<file path="config.mk">
export PLATFORM = asap7
export DESIGN_NAME = encap_packet
export DESIGN_NICKNAME = d
export VERILOG_FILES = /design/src/rtl/encap_packet.sv
export SDC_FILE = /design/constraint.sdc
export NUM_CORES = 2
export LEC_CHECK = 0
export BUFFER_PORTS_ARGS = -buffer_cell BUFx2_ASAP7_75t_R
export CAP_MARGIN = 20
export CORE_UTILIZATION = 55
export CORNER = BC
export DETAILED_ROUTE_END_ITERATION = 12
export PLACE_DENSITY_LB_ADDON = 0.1
export SLEW_MARGIN = 20
export SYNTH_ARGS = -nofsm -noshare
export SYNTH_HDL_FRONTEND = slang
export SYNTH_SLANG_ARGS = --single-unit
</file>
<file path="constraint.sdc">
# times in ps, capacitances in fF
create_clock -name clk -period 600 [get_ports clk]
set_input_delay 60 -clock clk [delete_from_list [all_inputs] [get_ports clk]]
set_output_delay 60 -clock clk [all_outputs]
set_load 1 [all_outputs]
</file>
<file path="src/rtl/encap_packet.sv">
// Splits one captured DFX word into 19 link frames of 64 bits (55-bit payload + 9-bit header)
// and streams them out under valid/ready handshaking.
module encap_packet #(
  parameter int DATA_WIDTH        = 1024,
  parameter int ADDR_WIDTH        = 10,
  parameter int DATA_DFX_WIDTH    = DATA_WIDTH + ADDR_WIDTH,
  parameter int AURORA_DATA_WIDTH = 64
) (
  input  logic                         clk,
  input  logic                         rst_n,
  input  logic [DATA_DFX_WIDTH-1:0]    data_dfx_in,
  input  logic                         valid_dfx_in,
  output logic                         ready_dfx_in,
  output logic [AURORA_DATA_WIDTH-1:0] data_out_dfx,
  output logic                         valid_out_dfx,
  input  logic                         ready_out_dfx,
  output logic                         busy,
  output logic                         done_encap_pkt
);

  localparam int HDR_W      = 9;
  localparam int PAY_W      = AURORA_DATA_WIDTH - HDR_W;
  localparam int NUM_FRAMES = (DATA_DFX_WIDTH + PAY_W - 1) / PAY_W;
  localparam int CNT_W      = 5;
  localparam logic [CNT_W-1:0] LAST_CNT = CNT_W'(NUM_FRAMES - 1);

  typedef enum logic [0:0] {
    IDLE = 1'b0,
    SEND = 1'b1
  } state_t;

  state_t                         state_r;
  logic [CNT_W-1:0]               cnt_r;
  logic [DATA_DFX_WIDTH-1:0]      word_r;
  logic [AURORA_DATA_WIDTH-1:0]   data_out_r;
  logic                           valid_r;
  logic                           busy_r;
  logic                           ready_r;
  logic                           done_r;

  function automatic logic even_parity(input logic [AURORA_DATA_WIDTH-1:0] frame);
    return ^frame[AURORA_DATA_WIDTH-1:1];
  endfunction

  // Shifting the word right by idx*55 leaves the last frame's short tail zero-extended.
  function automatic logic [AURORA_DATA_WIDTH-1:0] build_frame(
    input logic [DATA_DFX_WIDTH-1:0] word,
    input logic [CNT_W-1:0]          idx
  );
    logic [AURORA_DATA_WIDTH-1:0] frame;
    frame = '0;
    frame[AURORA_DATA_WIDTH-1:HDR_W] = PAY_W'(word >> (32'(idx) * PAY_W));
    frame[8]   = (idx == {CNT_W{1'b0}});
    frame[7]   = (idx == LAST_CNT);
    frame[6:2] = idx;
    frame[1]   = 1'b0;
    frame[0]   = even_parity(frame);
    return frame;
  endfunction

  // Packet FSM: capture in IDLE, step through frames in SEND; all outputs registered.
  always_ff @(posedge clk or negedge rst_n) begin
    if (!rst_n) begin
      state_r    <= IDLE;
      cnt_r      <= {CNT_W{1'b0}};
      word_r     <= '0;
      data_out_r <= '0;
      valid_r    <= 1'b0;
      busy_r     <= 1'b0;
      ready_r    <= 1'b1;
      done_r     <= 1'b0;
    end else begin
      case (state_r)
        IDLE: begin
          done_r <= 1'b0;
          if (valid_dfx_in && ready_r) begin
            state_r    <= SEND;
            word_r     <= data_dfx_in;
            cnt_r      <= {CNT_W{1'b0}};
            data_out_r <= build_frame(data_dfx_in, {CNT_W{1'b0}});
            valid_r    <= 1'b1;
            busy_r     <= 1'b1;
            ready_r    <= 1'b0;
          end else begin
            data_out_r <= '0;
            valid_r    <= 1'b0;
            busy_r     <= 1'b0;
            ready_r    <= 1'b1;
          end
        end
        SEND: begin
          if (ready_out_dfx) begin
            if (cnt_r == LAST_CNT) begin
              state_r    <= IDLE;
              cnt_r      <= {CNT_W{1'b0}};
              data_out_r <= '0;
              valid_r    <= 1'b0;
              busy_r     <= 1'b0;
              ready_r    <= 1'b1;
              done_r     <= 1'b1;
            end else begin
              cnt_r      <= cnt_r + {{(CNT_W-1){1'b0}}, 1'b1};
              data_out_r <= build_frame(word_r, cnt_r + {{(CNT_W-1){1'b0}}, 1'b1});
              done_r     <= 1'b0;
            end
          end else begin
            done_r <= 1'b0;
          end
        end
        default: begin
          state_r    <= IDLE;
          cnt_r      <= {CNT_W{1'b0}};
          data_out_r <= '0;
          valid_r    <= 1'b0;
          busy_r     <= 1'b0;
          ready_r    <= 1'b1;
          done_r     <= 1'b0;
        end
      endcase
    end
  end

  assign ready_dfx_in   = ready_r;
  assign data_out_dfx   = data_out_r;
  assign valid_out_dfx  = valid_r;
  assign busy           = busy_r;
  assign done_encap_pkt = done_r;

endmodule

</file>
# --- Yosys cells after proc, flatten, opt, wreduce, memory -nomap -nowiden ---
# Index checks and enable logic that the tools add are counted.
word_totals:
  register_bits: 1107
  inputBits: 1038
  output_inout_bits: 68
  wordCells: 45
classes:
  n_addsub: 1
  multipliers: 1
  eq_ne: 5
  shifts: 1
  n_mux: 22
  n_bitwise: 1
  n_reduce_logical: 7
op_table:
  columns: ["operator", "n"]
  rows:
  - [">> shifter 1034 x 11 -> 55 bit", 1]
  - ["two-way mux 64 bit", 3]
  - ["case mux 64 bit (2 select lines)", 1]
  - ["parity 63 bit", 2]
  - ["two-way mux 5 bit", 3]
  - ["multiplier 5 x 6 -> 11 bit, second input constant", 1]
  - ["equality test 5 bit, second input constant", 2]
  - ["two-way mux 1 bit", 10]
  - ["case mux 5 bit (2 select lines)", 1]
  - ["case mux 1 bit (2 select lines)", 4]
  - ["AND reduction 2 bit", 3]
  - ["adder 5 x 1 -> 5 bit, second input constant", 1]
  - ["logical NOT 5 bit", 1]
  - ["inequality test 2 bit, second input constant", 2]
  - ["inequality test 2 x 1 -> 1 bit, second input constant", 1]
  - ["logical AND 1 bit", 1]
  - ["NOT 1 bit", 1]

# --- Longest topological paths before layout ---
logic_depth:
  depth_word: 7
  ltp_mapped: 16
  ltp_nobuf: 11

# --- Worst setup path before layout ---
# No wires, ideal clock.
synth_timing:
  path_kind: "register to register"
  start: "register cnt_r[0]"
  end: "register data_out_r[0] (netlist: data_out_dfx[0])"
  setup_time_ps: 4.9
  arrival_time_ps: 368.3
  required_ps: 595.1
  setup_slack_ps: 226.8
  path_stages_with_launch: 16
  n_path_buf: 4
  synth_period_minus_slack_ps: 373.2
  cell_sequence: "DFFASRHQNx1 > BUFx6f > OR3x1 > XNOR2x2 > BUFx3 > BUFx4f > BUFx3 > NOR3x1 > OA33x2 > OA211x2 > OA211x2 > OA211x2 > OA211x2 > OA211x2 > AO211x2 > AO31x2"
synth_between:
  elab_chain_len: 7
  elab_cells_between_ends: 10
  cone_classes: "1 x add/sub; 1 x mul; 2 x eq/ne; 1 x shift; 3 x mux; 2 x reduce/logical"
synth_rtl:
  columns: ["element", "line_no", "source"]
  rows:
  - ["start: declaration", "33", "logic [CNT_W-1:0] cnt_r;"]
  - ["start signal: assignment", "65", "cnt_r <= {CNT_W{1'b0}};"]
  - ["start signal: assignment", "79", "cnt_r <= {CNT_W{1'b0}};"]
  - ["start signal: assignment", "95", "cnt_r <= {CNT_W{1'b0}};"]
  - ["adder 5 x 1 -> 5 bit", "103", "data_out_r <= build_frame(word_r, cnt_r + {{(CNT_W-1){1'b0}}, 1'b1});"]
  - ["multiplier 5 x 6 -> 11 bit", "52", "frame[AURORA_DATA_WIDTH-1:HDR_W] = PAY_W'(word >> (32'(idx) * PAY_W));"]
  - [">> shifter 1034 x 11 -> 55 bit", "52", null]
  - ["parity 63 bit", "42", "return ^frame[AURORA_DATA_WIDTH-1:1];"]
  - ["two-way mux 64 bit (*)", "93", "if (cnt_r == LAST_CNT) begin"]
  - ["two-way mux 64 bit (*)", "92", "if (ready_out_dfx) begin"]
  - ["case mux 64 bit (2 select lines) (*)", "73", "case (state_r)"]
  - ["end signal: assignment", "80", "data_out_r <= build_frame(data_dfx_in, {CNT_W{1'b0}});"]
  - ["end signal: assignment", "103", null]
  - ["end: declaration", "35", "logic [AURORA_DATA_WIDTH-1:0] data_out_r;"]
# Every way passes the cells marked *; elsewhere a longest branch is shown, timed or not. The select of a mux whose other input is x is not followed.
# A chain may end at the register's enable or synchronous reset.

# --- Worst setup path after layout ---
# Same ends and word-level chain as after synthesis.

==> flow_summary.ini <==
[grt]
groute.usage.overall_pct = 21.1
grt_pass1_vias = 72000
grt_overflow = 0
grt_pass1_wl_um = 46100
grt_max_degree = 126

[detailed_routing]
antenna_left = 0
wl_per_cell_um = 3.18
wirelength_um = 34100
initialDrtViolationCount = 3207
first_pass_iters = 6
drc = 0
via_count = 84300
vias_per_cell = 7.88

[power]
ir_drop_mv = 7.78
pwr_density_cell_nw_per_um2 = 11600
p_leak_nw = 633
finalPower_mw = 14.0

[sta]
fin_worst_skew_ps = 15.6
timing.fmax_ghz = 1.82
slew_viol_final = 0
tns_ps = 0
whs_ps = 4.12
rsz0062_at_grt = no
max-slew-margin-rel_pct = 12.6
setup_viol = 0
fin_crit_sh_pct = 91.4
period_needed_ps = 548
hold_viol_final = 0
worst_slew_pin_slew_ps = 280

[finish]
ff_latch_area_um2 = 419
num-fill-cells = 7803
diodes = 0
fin_util_pct = 73.0
synthToLayoutAreaGrowth_pct = 32.2
drive_above_1_share_pct = 45.9
final_cells = 10700
finalNetCount = 11300
multiInputGateArea_um2 = 426

[synth]
synth.most_common_cell = DFFASRHQNx1
ys_warn_count = 1
ys_ff_latch = 1106
async_reset_ff_share_pct = 100
yosysUniqueCellTypes = 37
ys.flop_type = DFFASRHQNx1
synth_top_area_share_pct = 46.2
syn_inst = 6354
synthTopCellsByCount = DFFASRHQNx1, AO21x1, NOR2x1
seq_area_frac_synth_pct = 46.2
yosys.area.top_type = DFFASRHQNx1
synth_area_leaders = DFFASRHQNx1, AO21x1, OA211x2
syn_area_um2 = 907
avgSynthCellArea_um2 = 0.143

[setup_path]
cp_slowest_stage_delay_ps = 73
path_delay_family = compound AO/OA/AOI/OAI gates
cp-start-kind = flop
path_class = flop to flop
worstPathArrival_ps = 629
cp_cell_sequence = BUFx6f -> BUFx16f -> BUFx16f -> OA211x2 -> OR3x1 -> AO33x2 -> AO221x1 -> OA211x2 -> OA211x2 -> OA211x2 -> OR3x1 -> AO211x2 -> AO31x2
worst-path-max-fanout = 65
crit_top_cell = OA211x2
worst-path-buf-inv = 3
cpMaxStageDelayCell = OA211x2
end_kind = flop
cp.required_ps = 681

[floorplanning]
ios = 1106
die_w_um = 42.6
rows = 150
start_util_pct = 55.2
fp.dieH_um = 42.6
dieArea_um2 = 1820
fp.coreArea_um2 = 1640

[flow_run]
maxCapViolCount = 0

[cts]
clk_latency_ps = 95
cts.path.max_buffers = 3
cts_buffers = 58
h-tree-depth = 2
clock_sinks = 1106
cts_root_buffer = BUFx8
cts_tree = built
cts_resized = 0
path_clk_slew_ps = 24

[run_status]
status = complete, no violations

[hold_path]
hp-class = primary input to flop

[placed_design]
dp_hpwl_um = 24100
place_congestion = 0.666
dp.cells = 8562
port_buffers = 1104
[path summary, 6_finish.rpt]
path	startpoint	end	cells after the start	slack, ps
setup reg to reg	cnt_r[0]$_DFFE_PN0P_	data_out_dfx[0]$_DFFE_PN0P_	13	52
hold / removal	data_dfx_in[857]	word_r[857]$_DFFE_PN0P_	4	4
setup / recovery	cnt_r[0]$_DFFE_PN0P_	data_out_dfx[0]$_DFFE_PN0P_	13	52
max in group asynchronous	rst_n	word_r[639]$_DFFE_PN0P_	6	374
min in group asynchronous	rst_n	word_r[66]$_DFFE_PN0P_	4	7
hold reg to reg	word_r[49]$_DFFE_PN0P_	word_r[49]$_DFFE_PN0P_	1	38
[placed cells by master (no fill, tap or decap), drive strengths merged]
cell type  netlist  routed
AOI211           7       7
OA21            74      74
DFFASRHQN     1106    1106
NOR3           185     185
AO21          1063    1063
TIELO            1       1
AOI21           29      29
AO211           81      81
AO221           14      14
AO33            48      48
CKINVDC          0       2
OAI21           65      65
OR4              1       1
OA22            15      15
OR2              4       4
OA33            46      46
OR3            249     249
NAND2          521     521
TIEHI            1    1106
AOI22            1       1
AO22            22      22
OA211          561     561
BUF            500    3343
AND2           472     472
INV            567     588
AO31             1       1
NAND3            1       1
OAI22            8       8
NOR2           592     592
AND4             1       1
XOR2            11      11
AND3            37      37
AO32            12      12
XNOR2           58      58
[registers in the layout (all words and copies together) (netlist names)]
name	count
word_r	1034
data_out_dfx	63
cnt_r	5
busy	1
done_encap_pkt	1
ready_dfx_in	1
state_r	1
[through the flow]
step	setup slack [ps]	area (µm²)
final	51.5	1200
after global routing	60.5	1200
after CTS	111	1180
after detailed placement	113	1020
after global placement	117	1020
after floorplan	227	956
[final cells by class]
cell class,instances,share of cell area [%]
Clock buffer,85,1.90
Clock inverter,23,0.198
Inverter,567,2.07
Multi-Input combinational cell,4179,35.5
Sequential cell,1106,35.0
Tap cell,376,0.914
Tie cell,1107,4.04
Timing Repair Buffer,3258,20.4
[per-layer routing]
layer | wire, µm | track usage, %
M7 | 2 | 0
M3 | 16400 | 42.6
M2 | 9480 | 45.9
M4 | 6290 | 9.21
M5 | 1890 | 6.57
M6 | 20 | 0.0170
[worst min-delay path, stage by stage]
cell and delay [ps]:
BUFx2 11, BUFx2 12, AND2x2 14, AO21x1 13
[power by group]
part / internal (mW) / total [mW] / switching [mW]
sequential: 2.88 / 3.21 / 0.330
combinational: 4.17 / 8.60 / 4.43
clock: 1.10 / 2.14 / 1.04
total: 8.15 / 14.0 / 5.80
[cells by family after synthesis]
| group | synth area share (%) |
|---|---|
| flip-flops | 46.2 |
| AO/OA/AOI/OAI | 24.3 |
| AND/OR/NAND/NOR | 21.4 |
| XOR/XNOR | 1.22 |
| other | 0.00964 |
| buffers and inverters | 6.83 |
[repair_timing]
item                                   4_1_cts  5_1_grt
setup buffers                                0        0
hold buffers                              1736      287
endpoints found under the hold margin     1133      302
No activity file was read; power rests on OpenSTA's default activity.
